[src/rtl/wb_load_store.sv]
// Load/store unit: builds lane selects, runs one Wishbone B4 classic cycle, extends load data.
// Latency: accept T0, strobe T1, done one cycle after ack/err; illegal requests complete at T1 without a bus cycle.
module wb_load_store #(
   parameter int XLEN       = 32,
   parameter int ADDR_WIDTH = 30,
   parameter int TIMEOUT    = 255
) (
   input  logic                  clk_i,
   input  logic                  rst_n_i,
   input  logic                  req_i,
   input  logic                  we_i,
   input  logic [2:0]            funct3_i,
   input  logic [XLEN-1:0]       addr_i,
   input  logic [XLEN-1:0]       wdata_i,
   output logic                  ready_o,
   output logic                  done_o,
   output logic                  err_o,
   output logic [XLEN-1:0]       rdata_o,
   output logic [3:0]            sel_o,
   output logic [XLEN-1:0]       unencoded_o,
   input  logic [XLEN-1:0]       decoded_i,
   output logic                  wb_cyc_o,
   output logic                  wb_stb_o,
   output logic                  wb_we_o,
   output logic [ADDR_WIDTH-1:0] wb_adr_o,
   output logic [3:0]            wb_sel_o,
   input  logic                  wb_ack_i,
   input  logic                  wb_err_i
);

   typedef enum logic [1:0] {S_IDLE, S_BUS, S_DONE} state_t;

   state_t                r_state;
   state_t                w_next;
   logic                  r_err;
   logic                  w_err_nxt;
   logic                  r_we;
   logic [2:0]            r_funct3;
   logic [ADDR_WIDTH-1:0] r_adr;
   logic [3:0]            r_sel;
   logic [XLEN-1:0]       r_wdata;
   logic [XLEN-1:0]       r_rdata;
   logic [7:0]            r_cnt;

   logic                  w_accept;
   logic                  w_illegal;
   logic [3:0]            w_sel;
   logic [XLEN-1:0]       w_wdata;
   logic [XLEN-1:0]       w_ext;
   logic                  w_timeout;

   assign w_accept  = (r_state == S_IDLE) && req_i;
   assign w_timeout = (r_cnt == 8'(TIMEOUT - 1));

   // Lane select, alignment/legality check and size-masked store data.
   always_comb begin
      w_sel     = 4'b0000;
      w_illegal = 1'b0;
      w_wdata   = wdata_i;
      case (funct3_i)
         3'b000, 3'b100: begin
            w_sel   = 4'b0001 << addr_i[1:0];
            w_wdata = {{(XLEN-8){1'b0}}, wdata_i[7:0]};
         end
         3'b001, 3'b101: begin
            w_sel     = addr_i[1] ? 4'b1100 : 4'b0011;
            w_illegal = addr_i[0];
            w_wdata   = {{(XLEN-16){1'b0}}, wdata_i[15:0]};
         end
         3'b010: begin
            w_sel     = 4'b1111;
            w_illegal = (addr_i[1:0] != 2'b00);
         end
         default: w_illegal = 1'b1;
      endcase
      if (we_i && funct3_i[2]) begin
         w_illegal = 1'b1;
      end
   end

   always_comb begin
      w_ext = decoded_i;
      case (r_funct3)
         3'b000:  w_ext = {{(XLEN-8){decoded_i[7]}}, decoded_i[7:0]};
         3'b001:  w_ext = {{(XLEN-16){decoded_i[15]}}, decoded_i[15:0]};
         3'b100:  w_ext = {{(XLEN-8){1'b0}}, decoded_i[7:0]};
         3'b101:  w_ext = {{(XLEN-16){1'b0}}, decoded_i[15:0]};
         default: w_ext = decoded_i;
      endcase
   end

   always_ff @(posedge clk_i or negedge rst_n_i) begin
      if (!rst_n_i) begin
         r_state <= S_IDLE;
         r_err   <= 1'b0;
      end else begin
         r_state <= w_next;
         r_err   <= w_err_nxt;
      end
   end

   // Bus error takes priority over a simultaneous acknowledge.
   always_comb begin
      w_next    = r_state;
      w_err_nxt = r_err;
      case (r_state)
         S_IDLE: begin
            if (req_i) begin
               w_next    = w_illegal ? S_DONE : S_BUS;
               w_err_nxt = w_illegal;
            end
         end
         S_BUS: begin
            if (wb_err_i) begin
               w_next    = S_DONE;
               w_err_nxt = 1'b1;
            end else if (wb_ack_i) begin
               w_next    = S_DONE;
               w_err_nxt = 1'b0;
            end else if (w_timeout) begin
               w_next    = S_DONE;
               w_err_nxt = 1'b1;
            end
         end
         S_DONE:  w_next = S_IDLE;
         default: w_next = S_IDLE;
      endcase
   end

   always_ff @(posedge clk_i or negedge rst_n_i) begin
      if (!rst_n_i) begin
         r_we     <= 1'b0;
         r_funct3 <= 3'b000;
         r_adr    <= '0;
         r_sel    <= 4'b0000;
         r_wdata  <= '0;
         r_rdata  <= '0;
         r_cnt    <= 8'd0;
      end else begin
         if (w_accept) begin
            r_we     <= we_i;
            r_funct3 <= funct3_i;
            r_adr    <= addr_i[ADDR_WIDTH+1:2];
            r_sel    <= w_sel;
            r_wdata  <= w_wdata;
            r_cnt    <= 8'd0;
         end else if (r_state == S_BUS) begin
            r_cnt <= r_cnt + 8'd1;
         end
         if ((r_state == S_BUS) && !wb_err_i && wb_ack_i && !r_we) begin
            r_rdata <= w_ext;
         end
      end
   end

   assign ready_o     = (r_state == S_IDLE);
   assign done_o      = (r_state == S_DONE);
   assign err_o       = (r_state == S_DONE) && r_err;
   assign rdata_o     = r_rdata;
   assign sel_o       = r_sel;
   assign unencoded_o = r_wdata;
   assign wb_cyc_o    = (r_state == S_BUS);
   assign wb_stb_o    = (r_state == S_BUS);
   assign wb_we_o     = r_we;
   assign wb_adr_o    = r_adr;
   assign wb_sel_o    = r_sel;

endmodule

[config.mk]
export PLATFORM = ihp-sg13g2
export DESIGN_NAME = wb_load_store
export DESIGN_NICKNAME = d
export VERILOG_FILES = /design/src/rtl/wb_load_store.sv
export SDC_FILE = /design/constraint.sdc
export NUM_CORES = 1
export LEC_CHECK = 0
export BUFFER_PORTS_ARGS = -buffer_cell sg13g2_buf_4
export CORE_UTILIZATION = 25
export CTS_CLUSTER_SIZE = 6
export DETAILED_ROUTE_END_ITERATION = 7
export SETUP_SLACK_MARGIN = 0.1
export SKIP_CTS_REPAIR_TIMING = 1
export SLEW_MARGIN = 25
export SYNTH_ARGS = -nofsm -noshare
export SYNTH_HDL_FRONTEND = slang
export SYNTH_SLANG_ARGS = --single-unit
[constraint.sdc]
create_clock -name clk_i -period 1.72 [get_ports clk_i]
set_clock_uncertainty 0.2 [all_clocks]
set_input_delay 0.344 -clock clk_i [delete_from_list [all_inputs] [get_ports clk_i]]
set_output_delay 0.344 -clock clk_i [all_outputs]
set_load 0.02 [all_outputs]
==> parameters.txt, run 1 <==
Parameter                              Value

Clocking
  Clock tree from TritonCTS    done
  Number of clock sinks    roughly 110
  Clock-pin slew of the registers on the worst-case setup and hold paths    approximately 0.030 ns
  Clock Tree Buf Depth    3
  Htree depth    5
  TritonCTS buffer count    slightly below 50
  Root buffer cell    buf_8
  Worst skew pair latency    around 0.37 ns

Floorplanning
  Number of well taps    0
  DIE AREA    around 49000 µm²
  Die X-Extent    roughly 220 µm
  Rows    48
  Starting density of the core    25.67%
  Chip height    221.0 µm
  Area inside the core boundary    between 30000 and 40000 µm²
  Top-level port count    213

Drt
  Post-route Metal2 wirelength    roughly 12 mm
  Sum of Metal4 wire segment lengths after detailed routing    around 130 µm
  Post-detailed-route DRC marker count    0
  Violation count after the first detailed-route iteration    roughly 150
  Vias    around 4200
  Total length of routed Metal3 wires    10.55 mm
  Sum of routed wire length over all layers    about 23 mm
  Post-detailed-route wirelength per cell    around 29 µm
  Post-route antenna net violation count    0
  Avg Vias per Cell    around 5.3
  Count of TritonRoute iterations in the first routing pass    4

Synthesis
  Portion of synthesized cell area occupied by the leading cell type    ~64%
  Largest cells by area after synthesis    dfrbpq_1 (64%), mux2_1 (13%), nand2_1 (5.7%)
  Largest family of logic cells by synthesized area    multiplexers
  Number of synthesized register bits    113
  Area of the mapped netlist    8651 µm²
  Number of cells produced by synthesis    between 400 and 500
  XOR/XNOR Fraction of Synth Area    less than 1%
  Post-synthesis share of cell area spent on and, or, nand and nor gates    around 11%
  Average instance area after synthesis    between 20 and 25 µm²
  Fraction of the yosys area taken by sequential cells    63.99%
  Net count after synthesis    515
  Library cells used by synthesis    25
  Mux contribution to synthesized area    13.21%
  Post-synthesis compound-gate area fraction    under 10%
  Library cell with the largest summed area after synthesis    dfrbpq_1
  Warnings from Yosys    1

Timing
  Final critical path time including I/O delays and setup    approximately 1.5 ns
  Post-route fraction of the period consumed by the critical path    about 86%
  Headroom to the max-slew limit    slightly below 90%
  Pin slew with the least headroom to its limit    approximately 0.26 ns
  Max Clock Freq    between 600 and 700 MHz
  Pins over their fanout limit    1
  Aggregate negative setup slack    0 ns
  RSZ-0062 raised after global routing    false
  Number of failing setup endpoints in the final timing report    0
  Post-route worst hold slack    just over 0.008 ns
  Count of final max-slew check failures    0
  Endpoints failing hold    0

Global route
  Busiest layer in global routing    Metal2
  Total GRT Usage    around 6%
  Remaining global-route overflow    0
  Global routing Metal4 resource utilization    0%
  Antenna violations before repair    0
  Maximum number of pins on one net before global-route repair    17
  GR Layer Usage Metal2    about 14%
  Metal3 global-route usage    10.44%
  Global-route wire length before repair    between 30 and 40 mm
  Number of global-route vias before repair    4459

Worst setup path
  Worst Setup End Kind    output pin
  Critical path class    flop to output pin
  Crit path DAT    between 0.9 and 1 ns
  Critical path fanouts, max    4
  Data required, critical path    about 1.2 ns
  Crit start category    flop
  Setup slack on the worst flop-to-flop path    0.27 ns

Placement
  Placed cells    ~650
  Routability Congestion    roughly 0.57
  IO Port Bufs    between 200 and 250
  Detailed placer's ending HPWL    17.32 mm

Cells and area
  Register area    approximately 5500 µm²
  Final std cells w/o fill    roughly 810
  Number of antenna cells inserted    0
  Number of nets in the final layout    between 800 and 900
  Synth-to-layout area growth    74.16%
  Fraction of layout cells with a size suffix above 1    about 35%
  Filler Cell Count    1905
  Area of combinational cells with multiple inputs    2843 µm²

Power and ir drop
  Switching power as a share of total power    ~22%
  Seq pwr share    a little over two fifths
  Internal power of the cells    between 0.008 and 0.009 W
  Largest vdd supply drop    6605 µV
  Ratio of total power to cell area    between 700 and 800 nW/µm²
  Net switching component of the power    roughly 0.0025 W
  Static Leak    between 1000 and 1500 nW
  Portion of total power attributed to the clock network    34.5%
  Total Power Consumption    roughly 0.011 W
  Part of the power in combinational logic    between 20% and 30%

Worst hold path
  Path type of the worst min-delay path    input port to flop

Status
  Violated checks    fanout limit
  Outcome    finished, violations left

Flow run
  Maxcap violations    0
## metal layers
metal	up-vias	part of all wire [%]
Metal1	2268	-
Metal2	1948	54
Metal3	29	46
Metal4	0	0.57
Metal5	-	0
## Yosys cell counts (all sizes together)
library cell / instances
or2: 1
mux2: 63
a21o: 1
inv: 7
nor4: 2
or4: 2
nand4: 2
buf: 30
nor3: 4
xor2: 1
and2: 8
nor2: 24
nand3b: 1
a221oi: 2
dfrbpq: 113
xnor2: 4
o21ai: 47
a21oi: 20
nand2b: 4
nor2b: 3
nand2: 68
nand3: 3
## critical path, stage by stage, from the launching register on
cell and delay [ns]:
dfrbpq_1 0.21, nor2b_1 0.15, and2_1 0.11, buf_4 0.10
## power by group through the flow
stage | clock, W | sequential, W | combinational, W
3_5_place_dp | 0 | 0.00493 | 0.00231
2_1_floorplan | 0 | 0.00523 | 0.000620
6_report | 0.00386 | 0.00491 | 0.00243
4_1_cts | 0.00392 | 0.00492 | 0.00231
5_1_grt | 0.00407 | 0.00498 | 0.00259
3_3_place_gp | 0 | 0.00493 | 0.00229
## flip-flops by register name, indices dropped and copies added (netlist names)
register	count
rdata_o	32
wb_we_o	1
r_funct3	3
wb_adr_o	30
unencoded_o	32
r_err	1
sel_o	4
r_cnt	8
r_state	2
## stage by stage
step / worst slack, ns / util (%) / cell area, µm²
2_1_floorplan: 0.4017 / - / 8651
3_3_place_gp: 0.2223 / 35.62 / 12000
3_5_place_dp: 0.1555 / 35.62 / 12000
4_1_cts: 0.09857 / 40.32 / 13590
5_1_grt: 0.1450 / 44.70 / 15070
6_report: 0.2472 / 44.70 / 15070
## kinds of logic after synthesis
kind of cell	count (synthesis)
simple gates	122
flops	113
compound gates	70
mux	63
buf+inv	37
xor+xnor	5
## layout make-up
cell class              count  share of cell area, %
flip-flops and latches    113                  36.74
clock inverters            15                 0.5419
clock buffers              49                  9.983
repair buffers            362                  33.60
inverters                   7                 0.2649
multi-input cells         260                  18.87
## path summary, 6_finish.rpt
path | start | end | cells past startpoint
worst min-delay path | wb_ack_i | r_state[0] | 4
min in group asynchronous | rst_n_i | wb_we_o | 2
worst min register to register | unencoded_o[17] | unencoded_o[17] | 2
max in group asynchronous | rst_n_i | unencoded_o[5] | 4
worst max-delay path | r_state[1] | err_o | 3
worst max register to register | r_state[0] | wb_adr_o[10] | 5
## cell usage in the layout (no fill, tap or decap), types with 2 or more instances in the layout
master,count
buf_4,219
buf_8,34
inv_1,21
or4_1,2
nand3_1,3
nand2_1,68
mux2_1,63
o21ai_1,47
nor2b_1,3
nand4_1,2
dlygate4sd3_1,90
dfrbpq_1,113
and2_1,8
a21oi_1,20
a221oi_1,2
nand2b_1,3
buf_1,45
buf_2,7
buf_16,16
xnor2_1,4
nor3_1,4
nor2_1,24
Note: power is estimated with default switching activity, not from simulation.
==> inputs of run 2 (changes only) <==
--- a/config.mk
+++ b/config.mk
@@ -9,6 +9,7 @@
 export CORE_UTILIZATION = 25
 export CTS_CLUSTER_SIZE = 6
 export DETAILED_ROUTE_END_ITERATION = 7
+export REMOVE_ABC_BUFFERS = 1
 export SETUP_SLACK_MARGIN = 0.1
 export SKIP_CTS_REPAIR_TIMING = 1
 export SLEW_MARGIN = 25
==> run 2 against run 1 <==
Against the previous run:
- highest routed layer unchanged
- sequential cell count stayed put
- non-clock buffer count is 1 higher
- the flow still finishes with violations (fanout limit)
- sequential power hardly changed
- register-to-register slack improved by 0.02 ns
- critical path depth is 1 higher
- via count down 1.6%
- cell count up 0.12%
- routed wire length up 0.80%
- setup slack lost 0.044 ns
- combinational power barely moved
- utilization up 0.15 points
- largest power group unchanged
==> parameters.txt, run 2 (synthesized netlist as in run 1, its figures left out) <==
Parameter                              Value

Status
  Outcome    finished, violations left
  Violated checks    fanout limit

Cells and area
  Most common library cell in the layout ignoring fill and taps    buf_4
  Most frequent cells in the layout    buf_4 (215), dfrbpq_1 (112), dlygate4sd3_1 (95), nand2_1 (68), mux2_1 (63)
  Area of combinational cells with multiple inputs    2838 µm² (-0.19%)
  Filler Cell Count    1913 (+0.42%)
  Synth-to-layout area growth    74.75%
  Register area    5538 µm² (about the same)
  Number of antenna cells inserted    0 (unchanged)
  Number of nets in the final layout    899 (+0.11%)
  Fraction of layout cells with a size suffix above 1    34.20% (-0.41 points)

Global route
  Total GRT Usage    5.868% (-0.15 points)
  Number of global-route vias before repair    4282 (-4.0%)
  Global-route wire length before repair    31.64 mm (-2.6%)
  Maximum number of pins on one net before global-route repair    17 (unchanged)
  Antenna violations before repair    0 (unchanged)
  Remaining global-route overflow    0 (unchanged)

Timing
  Headroom to the max-slew limit    84.72% (-4.8 points)
  Endpoints failing hold    0 (unchanged)
  Final critical path time including I/O delays and setup    1.517 ns (+0.04407 ns)
  Pins over their fanout limit    1 (unchanged)
  Post-route fraction of the period consumed by the critical path    88.19% (+2.6 points)
  Post-route worst hold slack    0.06806 ns (+0.05988 ns)
  Max Clock Freq    659.3 MHz (-2.9%)
  Number of failing setup endpoints in the final timing report    0 (unchanged)
  Count of final max-slew check failures    0 (unchanged)
  RSZ-0062 raised after global routing    false
  Pin slew with the least headroom to its limit    0.3832 ns (+0.1199 ns)
  Aggregate negative setup slack    0 ns (unchanged)

Worst setup path
  Crit path DAT    0.97 ns (+0.04 ns)
  Sum of buffers and inverters on the critical path    3 (+2)
  Slowest cell on crit path    dfrbpq_1
  Worst Setup End Kind    output pin
  Crit start category    flop
  Critical path class    flop to output pin
  Worst path max stage delay    0.19 ns (-0.02 ns)
  Worst path cell trace    nand2b_1, buf_2, inv_2, buf_4
  Cell family with most CP delay    buffers and inverters
  Data required, critical path    1.18 ns (about the same)
  Critical path fanouts, max    5 (+1)

Clocking
  Number of clock sinks    113 (unchanged)
  Htree depth    5 (unchanged)
  TritonCTS buffer count    49 (unchanged)
  Clock tree from TritonCTS    done
  Worst skew pair latency    0.38 ns (about the same)
  Clock-pin slew of the registers on the worst-case setup and hold paths    0.02 ns (about the same)
  Clock Tree Buf Depth    3 (unchanged)
  Root buffer cell    buf_8

Drt
  Avg Vias per Cell    5.173 (-1.8%)
  Post-detailed-route DRC marker count    0 (unchanged)
  Post-route antenna net violation count    0 (unchanged)
  Count of TritonRoute iterations in the first routing pass    4 (unchanged)
  Violation count after the first detailed-route iteration    136 (-6.2%)
  Post-detailed-route wirelength per cell    28.92 µm (+0.67%)
  Sum of routed wire length over all layers    23.34 mm (+0.80%)
  Vias    4175 (-1.6%)

Floorplanning
  Area inside the core boundary    33700 µm² (unchanged)
  Rows    48 (unchanged)
  Starting density of the core    25.67% (unchanged)
  Die X-Extent    221.0 µm (unchanged)
  Top-level port count    213 (unchanged)
  Chip height    221.0 µm (unchanged)
  DIE AREA    48850 µm² (unchanged)
  Number of well taps    0 (unchanged)

Flow run
  Maxcap violations    0 (unchanged)

Placement
  IO Port Bufs    212 (unchanged)
  Detailed placer's ending HPWL    17.14 mm (-1.0%)
  Routability Congestion    0.5692 (-0.58%)

Worst hold path
  Path type of the worst min-delay path    input port to flop

Power and ir drop
  Largest vdd supply drop    10560 µV (+60%)
  Static Leak    1331 nW (-0.21%)
  Ratio of total power to cell area    740.4 nW/µm² (-0.32%)
[run 2: per-stage QoR]
step	util [%]	power (W)	area (µm²)	setup WS, ns	cells
floorplan	-	0.005883	8412	-1.130	380
global placement	35.53	0.007205	11980	0.1265	648
detailed placement	35.53	0.007225	11980	0.09342	648
CTS	40.23	0.01112	13560	0.1011	712
global route	44.85	0.01165	15120	0.07694	807
finish	44.85	0.01119	15120	0.2031	807
[run 2: worst paths after layout]
check	start	to	slack (ns)	cells after the start
max reg2reg	r_state[1]	rdata_o[27]	0.29	5
min	decoded_i[11]	rdata_o[11]	0.07	4
min reg2reg	unencoded_o[8]	unencoded_o[8]	0.08	2
min in group asynchronous	rst_n_i	wb_adr_o[2]	0.09	2
max in group asynchronous	rst_n_i	unencoded_o[11]	0.88	3
max	r_state[1]	wb_cyc_o	0.20	4
[run 2: final cells by class]
cell class              count  area share [%]
flip-flops and latches    113           36.63
repair buffers            363           33.85
multi-input cells         260           18.77
clock buffers              49           9.950
clock inverters            15          0.5401
inverters                   7          0.2640
[run 2: report_power, final]
group / total [W] / switching [W] / internal [W]
logic: 0.00244 / 0.00111 / 0.00134
clock network: 0.00385 / 0.00107 / 0.00278
registers: 0.00490 / 0.000320 / 0.00458
total: 0.0112 / 0.00250 / 0.00870
[run 2: per-layer routing]
layer	track usage, %	share of wire (%)	up-vias	routed length (µm)
Metal3	10.63	47	18	10930
Metal2	13.02	53	1888	12340
Metal5	0	0	-	0
Metal4	0	0.29	0	67
Metal1	-	-	2269	-
[run 2: worst register-to-register path, stage by stage, from the launching register on]
cell and delay (ns):
dfrbpq_1 0.19, nand2b_1 0.11, nor4_2 0.32, and2_1 0.19, buf_1 0.17, a21oi_1 0.11
==> inputs of run 3 (changes only) <==
--- a/config.mk
+++ b/config.mk
@@ -9,6 +9,7 @@
 export CORE_UTILIZATION = 25
 export CTS_CLUSTER_SIZE = 6
 export DETAILED_ROUTE_END_ITERATION = 7
+export GPL_TIMING_DRIVEN = 0
 export REMOVE_ABC_BUFFERS = 1
 export SETUP_SLACK_MARGIN = 0.1
 export SKIP_CTS_REPAIR_TIMING = 1
==> constraint.sdc (replaced) <==
create_clock -name clk_i -period 1.72 [get_ports clk_i]
set_clock_uncertainty 0.2 [all_clocks]
set_input_delay 0.344 -clock clk_i [delete_from_list [all_inputs] [get_ports clk_i]]
set_output_delay 0.344 -clock clk_i [all_outputs]
set_load 0.05 [all_outputs]
==> run 3 against run 2 <==
Against the previous run:
- setup slack lost 0.045 ns
- sequential share of layout area shrank 0.076 points
- critical endpoint unchanged
- via count grew 4.4%
- register-to-register slack lost 0.09 ns
- critical path depth grew 1
- cell count grew 0.62%
- critical path type unchanged
- utilization grew 0.11 points
- sequential power is essentially flat
- the flow still finishes with violations (fanout limit)
==> parameters.txt, run 3 (synthesized netlist as in run 1, its figures left out) <==
Parameter                              Value

Cells and area
  Synth-to-layout area growth    75.17%
  Most common library cell in the layout ignoring fill and taps    buf_4
  Fraction of layout cells with a size suffix above 1    34.73% (+0.53 points)
  Most frequent cells in the layout    buf_4 (214), dfrbpq_1 (111), dlygate4sd3_1 (89), nand2_1 (68), mux2_1 (63)
  Number of nets in the final layout    904 (+0.56%)
  Filler Cell Count    1887 (-1.4%)
  Number of antenna cells inserted    0 (unchanged)

Drt
  Avg Vias per Cell    5.369 (+3.8%)
  Vias    4360 (+4.4%)
  Count of TritonRoute iterations in the first routing pass    4 (unchanged)
  Post-detailed-route DRC marker count    0 (unchanged)
  Sum of routed wire length over all layers    25.17 mm (+7.8%)
  Violation count after the first detailed-route iteration    141 (+3.7%)
  Post-detailed-route wirelength per cell    30.99 µm (+7.2%)
  Post-route antenna net violation count    0 (unchanged)

Power and ir drop
  Total Power Consumption    0.01210 W (+8.1%)
  Ratio of total power to cell area    798.3 nW/µm² (+7.8%)
  Largest vdd supply drop    11750 µV (+11%)
  Static Leak    1334 nW (+0.25%)

Floorplanning
  Top-level port count    213 (unchanged)
  Number of well taps    0 (unchanged)
  DIE AREA    48850 µm² (unchanged)
  Area inside the core boundary    33700 µm² (unchanged)
  Starting density of the core    25.67% (unchanged)
  Chip height    221.0 µm (unchanged)
  Rows    48 (unchanged)
  Die X-Extent    221.0 µm (unchanged)

Timing
  Post-route worst hold slack    0.01310 ns (-0.05495 ns)
  Final WS setup    0.1579 ns (-0.04528 ns)
  Post-route fraction of the period consumed by the critical path    90.82% (+2.6 points)
  RSZ-0062 raised after global routing    false
  Pin slew with the least headroom to its limit    0.2576 ns (-0.1255 ns)
  Count of final max-slew check failures    0 (unchanged)
  Pins over their fanout limit    1 (unchanged)
  Headroom to the max-slew limit    89.72% (+5.0 points)
  Number of failing setup endpoints in the final timing report    0 (unchanged)
  Endpoints failing hold    0 (unchanged)
  Final critical path time including I/O delays and setup    1.562 ns (+0.04528 ns)
  Max Clock Freq    640.2 MHz (-2.9%)

Worst setup path
  Worst Setup End Kind    output pin
  Data required, critical path    1.18 ns (about the same)
  Critical path class    flop to output pin
  Crit start category    flop
  Crit path DAT    1.02 ns (+0.05 ns)
  Critical path fanouts, max    5 (unchanged)

Clocking
  TritonCTS buffer count    49 (unchanged)
  Clock Tree Buf Depth    3 (unchanged)
  Number of clock sinks    113 (unchanged)
  Worst skew pair latency    0.36 ns (-0.02 ns)
  Clock tree from TritonCTS    done
  Htree depth    5 (unchanged)
  Root buffer cell    buf_8
  Clock-pin slew of the registers on the worst-case setup and hold paths    0.02 ns (about the same)

Placement
  Routability Congestion    0.5655 (-0.65%)
  Detailed placer's ending HPWL    18.06 mm (+5.4%)
  IO Port Bufs    212 (unchanged)
  Worst Setup Slack post-DPL    -0.6451 ns (-0.7385 ns)

Status
  Violated checks    fanout limit
  Outcome    finished, violations left

Global route
  GR Layer Usage Metal2    13.57% (+0.55 points)
  Busiest layer in global routing    Metal2
  Global-route wire length before repair    32.88 mm (+3.9%)
  Remaining global-route overflow    0 (unchanged)
  Maximum number of pins on one net before global-route repair    17 (unchanged)
  Antenna violations before repair    0 (unchanged)
  Global routing Metal4 resource utilization    0% (unchanged)
  Metal3 global-route usage    11.10% (+0.47 points)
  Number of global-route vias before repair    4302 (+0.47%)
  Total GRT Usage    6.123% (+0.25 points)

Worst hold path
  Path type of the worst min-delay path    input port to flop

Flow run
  Maxcap violations    0 (unchanged)
## run 3: critical path: stages, from the launching register on
cell and delay [ns]:
dfrbpq_2 0.19, nand2b_2 0.12, buf_1 0.09, buf_1 0.08
inv_2 0.08, buf_8 0.11
## run 3: layer usage
layer | part of all wire (%) | wire length, µm
Metal2 | 53 | 13240
Metal3 | 46 | 11700
Metal4 | 0.89 | 223
Metal5 | 0 | 0
## run 3: path summary, 6_finish.rpt
check                                    start             end  slack [ns]  depth (start not counted)
worst max-delay path                r_state[1]        wb_cyc_o        0.16                          5
min in group asynchronous              rst_n_i    wb_adr_o[21]        0.32                          3
max in group asynchronous              rst_n_i     rdata_o[28]        0.43                          5
worst min register to register  unencoded_o[8]  unencoded_o[8]        0.08                          2
worst max register to register      r_state[1]      rdata_o[2]        0.20                          7
worst min-delay path                  wb_ack_i      r_state[0]        0.01                          4
## run 3: stage by stage
step                std cells  util [%]  TNS [ns]  area (µm²)
floorplan                 380         -   -115.64        8412
global placement          592     34.09   -178.83       11490
detailed placement        651     35.36    -12.39       11920
CTS                       715     40.06    -9.079       13500
global route              812     44.96         0       15150
finish                    812     44.96         0       15150
## run 3: power breakdown
group	switching (W)	internal, W	total, W
registers	0.000300	0.00458	0.00488
clock network	0.00110	0.00278	0.00387
logic	0.00197	0.00137	0.00334
## run 3: area by class of cell
cell class	count	area [µm²]	area share, %
Multi-Input combinational cell	260	2849	18.80
Clock inverter	15	81.65	0.5388
Sequential cell	113	5539	36.55
Inverter	7	39.92	0.2634
Timing Repair Buffer	368	5140	33.92
Clock buffer	49	1504	9.926
